===== src/rtl/cnn_stream_pkg.sv =====
`default_nettype none
// ============================================================================
// Module      : cnn_stream_pkg
// Description : Shared types and helpers for the CNN image streaming blocks.
// Revision    : 1.0 - initial release
// ============================================================================
package cnn_stream_pkg;

    // Read-side sequencing of one frame.
    typedef enum logic [1:0] {
        IDLE   = 2'd0,
        CLEAR  = 2'd1,
        STREAM = 2'd2,
        DRAIN  = 2'd3
    } stream_state_t;

    // Width needed for a counter that runs 0..n-1. Never narrower than 1 bit.
    function automatic int cnt_width(input int n);
        return (n <= 2) ? 1 : $clog2(n);
    endfunction

endpackage
`default_nettype wire


===== src/rtl/image_stream_source_if.sv =====
`default_nettype none
// ============================================================================
// Module      : image_stream_source_if
// Description : Write port, pixel stream and downstream control signals of
//               image_stream_source.
// Revision    : 1.0 - initial release
// ============================================================================
interface image_stream_source_if #(
    parameter int BitSize = 32
);
    logic               wr_valid;
    logic [BitSize-1:0] wr_data;
    logic               wr_ready;
    logic               out_ready;
    logic               out_valid;
    logic [BitSize-1:0] out_data;
    logic               out_last;
    logic               conv_clear;
    logic               down_done;
    logic               frame_done;

    // The frame source itself.
    modport master (
        input  wr_valid, wr_data, out_ready, down_done,
        output wr_ready, out_valid, out_data, out_last, conv_clear, frame_done
    );

    // The writer / downstream consumer side.
    modport slave (
        output wr_valid, wr_data, out_ready, down_done,
        input  wr_ready, out_valid, out_data, out_last, conv_clear, frame_done
    );
endinterface
`default_nettype wire


===== src/rtl/image_stream_source_frame_bank.sv =====
`default_nettype none
// ============================================================================
// Module      : frame_bank
// Description : One image bank: registered pixel array with a single write
//               port and a combinational read port.
// Revision    : 1.0 - initial release
// ============================================================================
module frame_bank #(
    parameter int BitSize = 32,
    parameter int Depth   = 16,
    parameter int AddrW   = 4
) (
    input  logic               clk,
    input  logic               we,
    input  logic [AddrW-1:0]   waddr,
    input  logic [BitSize-1:0] wdata,
    input  logic [AddrW-1:0]   raddr,
    output logic [BitSize-1:0] rdata
);

    logic [BitSize-1:0] mem [Depth];

    // Pixel storage; contents are don't-care until written, so no reset.
    always_ff @(posedge clk) begin
        if (we) begin
            mem[waddr] <= wdata;
        end
    end

    assign rdata = mem[raddr];

endmodule
`default_nettype wire


===== src/rtl/image_stream_source.sv =====
`default_nettype none
// ============================================================================
// Module      : image_stream_source
// Description : Ping-pong frame buffer that accepts whole images on a write
//               port and streams them in raster order to convolution_buffer,
//               with a clear pulse before and a drain handshake after each.
// Revision    : 1.0 - initial release
// ============================================================================
module image_stream_source
    import cnn_stream_pkg::*;
#(
    parameter int BitSize     = 32,
    parameter int ImageWidth  = 4,
    parameter int ImageHeight = ImageWidth
) (
    input  logic                  clk,
    input  logic                  res_n,
    image_stream_source_if.master bus
);

    localparam int FrameSize = ImageWidth * ImageHeight;
    localparam int CntW      = cnt_width(FrameSize);
    localparam logic [CntW-1:0] LastIdx = CntW'(FrameSize - 1);

    stream_state_t      state;
    logic               wr_bank;
    logic               rd_bank;
    logic [CntW-1:0]    wr_cnt;
    logic [CntW-1:0]    rd_cnt;
    logic [1:0]         full;
    logic [1:0]         full_nxt;
    logic               wr_fire;
    logic               rd_fire;
    logic [BitSize-1:0] bank_rdata [2];

    assign wr_fire = bus.wr_valid && !full[wr_bank];
    assign rd_fire = (state == STREAM) && bus.out_ready;

    generate
        for (genvar b = 0; b < 2; b++) begin : g_bank
            frame_bank #(
                .BitSize (BitSize),
                .Depth   (FrameSize),
                .AddrW   (CntW)
            ) u_bank (
                .clk   (clk),
                .we    (wr_fire && (wr_bank == 1'(b))),
                .waddr (wr_cnt),
                .wdata (bus.wr_data),
                .raddr (rd_cnt),
                .rdata (bank_rdata[b])
            );
        end
    endgenerate

    // Write pointer: fills the current bank pixel by pixel, then flips banks.
    always_ff @(posedge clk) begin
        if (res_n) begin
            wr_bank <= 1'b0;
            wr_cnt  <= '0;
        end else if (wr_fire) begin
            if (wr_cnt == LastIdx) begin
                wr_cnt  <= '0;
                wr_bank <= ~wr_bank;
            end else begin
                wr_cnt <= wr_cnt + 1'b1;
            end
        end
    end

    // Release and fill always target different banks, so both may apply at once.
    always_comb begin
        full_nxt = full;
        if (rd_fire && (rd_cnt == LastIdx)) begin
            full_nxt[rd_bank] = 1'b0;
        end
        if (wr_fire && (wr_cnt == LastIdx)) begin
            full_nxt[wr_bank] = 1'b1;
        end
    end

    // Bank occupancy flags.
    always_ff @(posedge clk) begin
        if (res_n) begin
            full <= 2'b00;
        end else begin
            full <= full_nxt;
        end
    end

    // Read sequencer: clear downstream, stream one frame, wait for its drain.
    always_ff @(posedge clk) begin
        if (res_n) begin
            state   <= IDLE;
            rd_bank <= 1'b0;
            rd_cnt  <= '0;
        end else begin
            case (state)
                IDLE: begin
                    if (full[rd_bank]) begin
                        state <= CLEAR;
                    end
                end
                CLEAR: begin
                    rd_cnt <= '0;
                    state  <= STREAM;
                end
                STREAM: begin
                    if (bus.out_ready) begin
                        if (rd_cnt == LastIdx) begin
                            rd_cnt  <= '0;
                            rd_bank <= ~rd_bank;
                            state   <= DRAIN;
                        end else begin
                            rd_cnt <= rd_cnt + 1'b1;
                        end
                    end
                end
                DRAIN: begin
                    if (bus.down_done) begin
                        state <= IDLE;
                    end
                end
                default: state <= IDLE;
            endcase
        end
    end

    assign bus.wr_ready   = !full[wr_bank];
    assign bus.out_valid  = (state == STREAM);
    assign bus.out_data   = (state == STREAM) ? bank_rdata[rd_bank] : '0;
    assign bus.out_last   = (state == STREAM) && (rd_cnt == LastIdx);
    assign bus.conv_clear = (state == CLEAR);
    assign bus.frame_done = (state == DRAIN) && bus.down_done;

endmodule
`default_nettype wire


===== src/flat_wrapper.sv =====
// flat-port wrapper written by rule: the top's interface ports become plain ports
module image_stream_source_flat import cnn_stream_pkg::*;
#(
    parameter int BitSize     = 32,
    parameter int ImageWidth  = 4,
    parameter int ImageHeight = ImageWidth
)
  (clk, res_n, bus_wr_valid, bus_wr_data, bus_out_ready, bus_down_done, bus_wr_ready, bus_out_valid, bus_out_data, bus_out_last, bus_conv_clear, bus_frame_done);
  image_stream_source_if #(.BitSize(BitSize)) bus_i ();
  input  logic clk;
  input  logic res_n;
  input wire logic [$bits(bus_i.wr_valid)-1:0] bus_wr_valid;
  input wire logic [$bits(bus_i.wr_data)-1:0] bus_wr_data;
  input wire logic [$bits(bus_i.out_ready)-1:0] bus_out_ready;
  input wire logic [$bits(bus_i.down_done)-1:0] bus_down_done;
  output wire logic [$bits(bus_i.wr_ready)-1:0] bus_wr_ready;
  output wire logic [$bits(bus_i.out_valid)-1:0] bus_out_valid;
  output wire logic [$bits(bus_i.out_data)-1:0] bus_out_data;
  output wire logic [$bits(bus_i.out_last)-1:0] bus_out_last;
  output wire logic [$bits(bus_i.conv_clear)-1:0] bus_conv_clear;
  output wire logic [$bits(bus_i.frame_done)-1:0] bus_frame_done;
  assign bus_i.wr_valid = bus_wr_valid;
  assign bus_i.wr_data = bus_wr_data;
  assign bus_i.out_ready = bus_out_ready;
  assign bus_i.down_done = bus_down_done;
  assign bus_wr_ready = bus_i.wr_ready;
  assign bus_out_valid = bus_i.out_valid;
  assign bus_out_data = bus_i.out_data;
  assign bus_out_last = bus_i.out_last;
  assign bus_conv_clear = bus_i.conv_clear;
  assign bus_frame_done = bus_i.frame_done;
  image_stream_source #(.BitSize(BitSize), .ImageWidth(ImageWidth), .ImageHeight(ImageHeight)) u_core (.clk(clk), .res_n(res_n), .bus(bus_i));
endmodule

===== config.mk =====
export PLATFORM = ihp-sg13g2
export DESIGN_NAME = image_stream_source_flat
export DESIGN_NICKNAME = d
export VERILOG_FILES = /design/src/rtl/cnn_stream_pkg.sv /design/src/rtl/image_stream_source_if.sv /design/src/rtl/image_stream_source_frame_bank.sv /design/src/rtl/image_stream_source.sv /design/src/flat_wrapper.sv
export SDC_FILE = /design/constraint.sdc
export NUM_CORES = 1
export LEC_CHECK = 0
export ABC_AREA = 0
export ABC_CLOCK_PERIOD_IN_PS = 1300
export BUFFER_PORTS_ARGS = -buffer_cell sg13g2_buf_2
export CAP_MARGIN = 5
export CORE_MARGIN = 17
export CORE_UTILIZATION = 55
export DETAILED_ROUTE_END_ITERATION = 16
export GPL_TIMING_DRIVEN = 1
export PLACE_DENSITY_LB_ADDON = 0.15
export SLEW_MARGIN = 25
export SYNTH_ARGS = -nofsm -noshare
export SYNTH_HDL_FRONTEND = slang
export SYNTH_SLANG_ARGS = --single-unit

===== constraint.sdc =====
create_clock -name clk -period 1.3 [get_ports clk]
set_input_delay 0.065 -clock clk [delete_from_list [all_inputs] [get_ports clk]]
set_output_delay 0.065 -clock clk [all_outputs]
set_load 0.01 [all_outputs]

==> flow_summary.toml, run 1 <==
[floorplan]
ios = 74
die_area_sq_mm = 0.193
num_rows = 106
die_h_um = 440
die_x_um = 440
nWellTaps = 0
fp.coreArea_sq_mm = 0.162
start_util_pct = 55.7

[setup_path]
slowest_delay_ns = 0.22
crit_type = "reg -> out"
cpMaxStageDelayCell = "dfrbpq_2"
crit_family = "buffers and inverters"
cp.required_ns = 1.24
crit_chain = "buf_16 -> buf_1 -> buf_8 -> buf_8 -> buf_16 -> mux4_1 -> mux2_1 -> a221oi_1 -> buf_2 -> nor2b_1 -> buf_2"
critPathLaunchType = "register"
cp_max_fo = 6
crit_buf_inv = 7
arrival_ns = 1.82
worst_setup_path_end_kind = "primary output"

[yosys]
ys_ff_latch = 1042
synthFlopType = "dfrbpq_1"
synth_top_area_share_pct = 56.4
synth.distinct_cells = 39
synth_most_common_cell = "mux2_1"
synth_top_area_cell = "dfrbpq_1"
netlist_top_cells_area = "dfrbpq_1, mux2_1, mux4_1"
synth_area_per_cell_sq_um = 28.3
synthTopCellsByCount = "mux2_1, dfrbpq_1, mux4_1, buf_1, buf_8"
postSynthCellCount = 3202
synth.cell_area_sq_mm = 0.0905
yosysWarnings = 1
ys_seq_area_share_pct = 56.4

[pwr]
p_total_w = 0.0801
pwr-share-seq_pct = 57.8
ir_drop_mv = 14.4
swShare_pct = 15.0
p_leak_nw = 4050
clkPwrFrac_pct = 38.3
power.internal_w = 0.0681
power.switching_w = 0.0120
powerDensity_mw_per_mm2 = 701
combPwrFrac_pct = 3.9

[cts]
clock-sinks = 1042
h-tree-depth = 5
cts_buffer_depth = 4
clkTransAtPathRegs_ns = 0.03
cts_buffers = 180
clkLatencyLatePin_ns = 0.41
cts_root_buf = "buf_16"
cts_tree = "built"

[sta]
layout_min_cycle_time_ns = 1.88
max_slew_margin_pct = 87.2
tightest_slew_ns = 0.321
skew_ns = 0.00993
setup_viol = 35
drv_fanout = 1
slew_viol_final = 0
worst_slack_ns = -0.580
holdWs_ns = 0.0783
clock.fmax_mhz = 532
hold_viol = 0
post-route-period-util_pct = 145
rsz0062_at_grt = "yes"

[routing]
drt-wirelength-per-cell_um = 37.0
ant_nets = 0
vias = 29200
wirelength_um = 181000
first_pass_iters = 4
drtIter0Drc = 1354
remaining_drc_errors = 0
vias_per_cell = 5.96

[worst_hold_path]
hold_path.class = "in -> reg"

[place]
place.port_buffers = 73
dp_hpwl_um = 133000
gp_congestion = 0.470

[grt]
antenna_found_initial = 0
grt_pass1_wl_um = 262000
overflow = 0
track_usage_pct = 11.8
grt_pass1_vias = 31600
grt_max_degree = 17

[run_status]
outcome = "finished, violations left"
violations = "max-fanout violations, negative setup slack"

[finish]
diodes = 0
layout-drive-gt1-share_pct = 16.8
area_growth_pct = 26.3
fin_nets = 4938

[job]
drv_cap = 0
-- final timing paths --
check | from | to | slack (ns) | cells after the start
min | bus_out_ready | u_core.rd_cnt[2] | 0.08 | 4
min reg2reg | u_core.g_bank[1].u_bank.mem[14][5] | u_core.g_bank[1].u_bank.mem[14][5] | 0.31 | 1
max reg2reg | u_core.full[1] | u_core.g_bank[1].u_bank.mem[8][31] | -0.02 | 8
max | register | bus_out_data[7] | -0.58 | 11
-- final cells by class --
type | instances | area, sq um
sequential | 1042 | 51100
tie | 1042 | 7560
clock buffer | 184 | 8350
fill | 6422 | 48000
multi-input combinational | 1756 | 33300
inverter | 17 | 118
timing repair buffer | 862 | 13900
-- repair_timing --
item,CTS,global route
setup buffers,28,72
hold buffers,36,0
pin swaps,55,65
endpoints found under the hold margin,323,0
setup endpoints to repair,84,321
gates cloned,0,0
resized for setup,159,138
-- sequential cells by signal, summed over array words and instances (netlist names), named ones only --
name and count:
u_core.full 2, u_core.rd_cnt 4, u_core.rd_bank 1, u_core.wr_cnt 4, u_core.g_bank.u_bank.mem 1024, u_core.wr_bank 1, u_core.state 2
-- worst register-to-register path, delay by kind of cell (launching register included) --
kind	cells	stage delay [ns]
and+or+nand+nor	4	0.47
muxes	1	0.17
buffers and inverters	3	0.37
DFF	1	0.18
-- cells in the final DEF (no fill, tap or decap), types with 9 or more instances in the layout --
cell | synthesis | layout
nor3_1 | 16 | 12
and2_1 | 20 | 12
nor2_2 | 24 | 39
buf_8 | 141 | 211
dfrbpq_1 | 1042 | 1031
buf_1 | 145 | 306
o21ai_1 | 52 | 52
nor2_1 | 52 | 37
mux4_1 | 239 | 239
buf_16 | 20 | 267
nor2b_2 | 6 | 16
mux2_1 | 1084 | 1080
nand2_2 | 5 | 9
a221oi_1 | 26 | 26
tiehi | 1 | 1042
buf_4 | 45 | 48
dlygate4sd3_1 | 0 | 36
and2_2 | 1 | 9
nand2b_1 | 39 | 37
nor3_2 | 9 | 13
nand2_1 | 24 | 20
dfrbpq_2 | 0 | 11
buf_2 | 35 | 178
a22oi_1 | 56 | 56
inv_1 | 13 | 11
nor2b_1 | 26 | 16
nand3_1 | 22 | 22
a21oi_1 | 19 | 17
-- per-stage QoR --
stage | util, % | TNS [ns] | std cells | worst slack [ns] | instance area [sq um]
floorplan | - | 0 | 4243 | 0.170 | 98000
global placement | 62.9 | -6.07 | 4592 | -0.394 | 102000
detailed placement | 62.9 | -6.35 | 4592 | -0.391 | 102000
CTS | 69.4 | -18.08 | 4838 | -0.628 | 113000
global route | 70.4 | -23.61 | 4903 | -0.730 | 114000
finish | 70.4 | -15.42 | 4903 | -0.580 | 114000
-- kinds of logic (layout without fill, tap and decap cells) --
kind of cell,count (synthesis),in the layout,synth area share (%)
buffers and inverters,403,1063,7.04
AOI/OAI and AO/OA,156,156,1.84
other,1,1042,0.00802
DFF,1042,1042,56.4
xor gates and xnor gates,4,4,0.0642
muxes,1326,1326,31.9
and+or+nand+nor,270,270,2.77
-- metal layers --
layer	vias to the layer above	wire length, um	GRT usage (%)
Metal5	-	1	0
Metal4	2	2470	0.0557
Metal3	377	85300	20.5
Metal2	13700	93400	27.4
Metal1	15200	-	-
-- power by group through the flow --
stage	combinational, W	clock (W)	sequential [W]
after CTS	0.00301	0.0307	0.0463
after global placement	0.00286	0	0.0465
after global routing	0.00343	0.0319	0.0464
final	0.00314	0.0307	0.0463
after floorplan	0.00243	0	0.0464
after detailed placement	0.00289	0	0.0466
No activity file was read; power rests on OpenSTA's default activity.
==> run 2, diff against run 1 <==
- CORE_UTILIZATION: 55 -> 60
- CTS_BUF_LIST: not set -> sg13g2_buf_2
==> flow_summary.toml, run 2 (same netlist as run 1, synthesis figures left out) <==
[setup_path]
worst_setup_path_end_kind = "primary output"
cp.required_ns = 1.24
critPathLaunchType = "register"
cpMaxStageDelayCell = "nor4_2"
rrSetupSlack_ns = -0.17
critical_path.most_common_cell = "buf_16"
slowest_delay_ns = 0.32
reg2reg_from = "u_core.wr_bank"
worstRegToRegCells = 10
arrival_ns = 2.18
crit_type = "reg -> out"
r2r-end = "u_core.g_bank[1].u_bank.mem[6][24]"
cp_max_fo = 7
crit_chain = "buf_16 -> buf_16 -> buf_16 -> mux4_1 -> mux2_1 -> nor2_2 -> nor4_2 -> buf_2 -> buf_8"

[grt]
antenna_found_initial = 0
grt_pass1_vias = 32700
track_usage_pct = 12.9
overflow = 0
grt_pass1_wl_um = 262000
grt_max_degree = 17

[finish]
top_register = "u_core.g_bank.u_bank.mem"
utilization_pct = 76.3
finalNonFillerCells = 5371
final_cell_mix = "mux2_1, tiehi, dfrbpq_1"
largest_reg_flops = 1024
reg.largest.list = "u_core.g_bank.u_bank.mem x1024, u_core.rd_cnt x4, u_core.wr_cnt x4"
final_common_cell = "mux2_1"
area_growth_pct = 26.1
layout-drive-gt1-share_pct = 19.3
diodes = 0
fin_nets = 5259
fillers = 5487

[floorplan]
die_area_sq_mm = 0.178
die_x_um = 422
ios = 74
die_h_um = 422
fp.coreArea_sq_mm = 0.150
num_rows = 102
nWellTaps = 0
start_util_pct = 60.5

[worst_hold_path]
hold_path.class = "in -> reg"
hold-path-endpoint = "u_core.g_bank[0].u_bank.mem[3][19]"
min_from = "bus_wr_data[19]"
hold-path-cell-count = 4

[routing]
wirelength_um = 185000
ant_nets = 0
vias = 30900
remaining_drc_errors = 0
drt-wirelength-per-cell_um = 34.5
vias_per_cell = 5.76
first_pass_iters = 5
drtIter0Drc = 1521

[sta]
holdWs_ns = 0.127
drv_fanout = 1
worst_slack_ns = -0.945
post-route-period-util_pct = 173
rsz0062_at_grt = "yes"
slew_viol_final = 0
clock.fmax_mhz = 445
skew_ns = 0.0335
layout_min_cycle_time_ns = 2.24
setup_viol = 791
tightest_slew_ns = 0.360
max_slew_margin_pct = 85.6
hold_viol = 0

[cts]
clock-sinks = 1042
clkLatencyLatePin_ns = 0.77
cts_buffer_depth = 4
h-tree-depth = 6
cts_root_buf = "buf_2"
cts_buffers = 327
clkTransAtPathRegs_ns = 0.06
cts_tree = "built"

[pwr]
ir_drop_mv = 22.5
p_leak_nw = 3200
clkPwrFrac_pct = 22.1
swShare_pct = 16.7
pwr-share-seq_pct = 72.6
combPwrFrac_pct = 5.3
power.internal_w = 0.0527
power.switching_w = 0.0105
powerDensity_mw_per_mm2 = 554

[place]
place.port_buffers = 73
gp_congestion = 0.464
dp_hpwl_um = 132000
placed_cells = 4568

[run_status]
violations = "max-fanout violations, negative setup slack"
outcome = "finished, violations left"

[job]
drv_cap = 0
## run 2: cell types whose count changed in the layout (fill, tap and decap cells not counted), moves of 5 or more
cell,before,now
nor2_2,39,44
buf_2,178,498
dlygate4sd3_1,36,100
nor2_1,37,32
buf_1,306,371
buf_4,48,38
inv_2,4,12
buf_8,211,220
buf_16,267,146
inv_1,11,143
## run 2: power groups by stage
stage	Sequential [W]	Combinational (W)	Clock (W)
2_1_floorplan	0.0464	0.00243	0
3_3_place_gp	0.0466	0.00285	0
3_5_place_dp	0.0466	0.00290	0
4_1_cts	0.0459	0.00313	0.0137
5_1_grt	0.0459	0.00364	0.0153
6_report	0.0459	0.00336	0.0140
## run 2: routing by layer
layer   vias to the layer above  global-route usage (%)  wire [um]
Metal1                    15900                       -          -
Metal3                      492                    22.3      85500
Metal4                       12                   0.193       3590
Metal5                        -                       0        109
Metal2                    14600                    29.6      96100
## run 2: critical path, delay by kind of cell, from the launching register on
| family | cells | cell delay (ns) |
|---|---|---|
| DFF | 1 | 0.25 |
| muxes | 2 | 0.32 |
| and+or+nand+nor | 2 | 0.36 |
| buffers and inverters | 5 | 0.50 |
## run 2: area by class of cell
type	count	area, sq um	share of cell area [%]
clock buffer	337	3060	2.68
clock inverter	141	784	0.687
inverter	17	145	0.127
multi-input combinational	1756	33300	29.2
sequential	1042	51100	44.8
tie	1042	7560	6.63
timing repair buffer	1036	18100	15.9
## run 2: how the worst max path moves through the flow
stage                                                    end  slack (ns)  depth (start not counted)      startpoint
after global routing                        bus_out_data[29]       -1.21                          8        register
after global placement                      bus_out_data[29]       -0.56                          8        register
after floorplan           u_core.g_bank[1].u_bank.mem[8][10]        0.17                          9  u_core.full[1]
final                                       bus_out_data[29]       -0.94                          9        register
after detailed placement                    bus_out_data[10]       -0.80                          9        register
after CTS                                   bus_out_data[29]       -1.01                          8        register
## run 2: timing repair
| item | 4_1_cts | 5_1_grt |
|---|---|---|
| endpoints found under the setup margin | 253 | 669 |
| pin swaps | 71 | 74 |
| endpoints found under the hold margin | 1042 | 184 |
| gates resized for setup | 202 | 249 |
| gates cloned | 0 | 0 |
| hold buffers | 78 | 22 |
| setup buffers | 58 | 183 |
## run 2: metrics by stage
stage | instance area, sq um | setup WS, ns | power, W | setup TNS, ns
6_report | 114000 | -0.945 | 0.0632 | -70.69
2_1_floorplan | 98000 | 0.170 | 0.0488 | 0
3_3_place_gp | 102000 | -0.564 | 0.0494 | -8.66
4_1_cts | 110000 | -1.01 | 0.0627 | -30.55
5_1_grt | 114000 | -1.21 | 0.0649 | -132.22
3_5_place_dp | 102000 | -0.801 | 0.0495 | -18.51
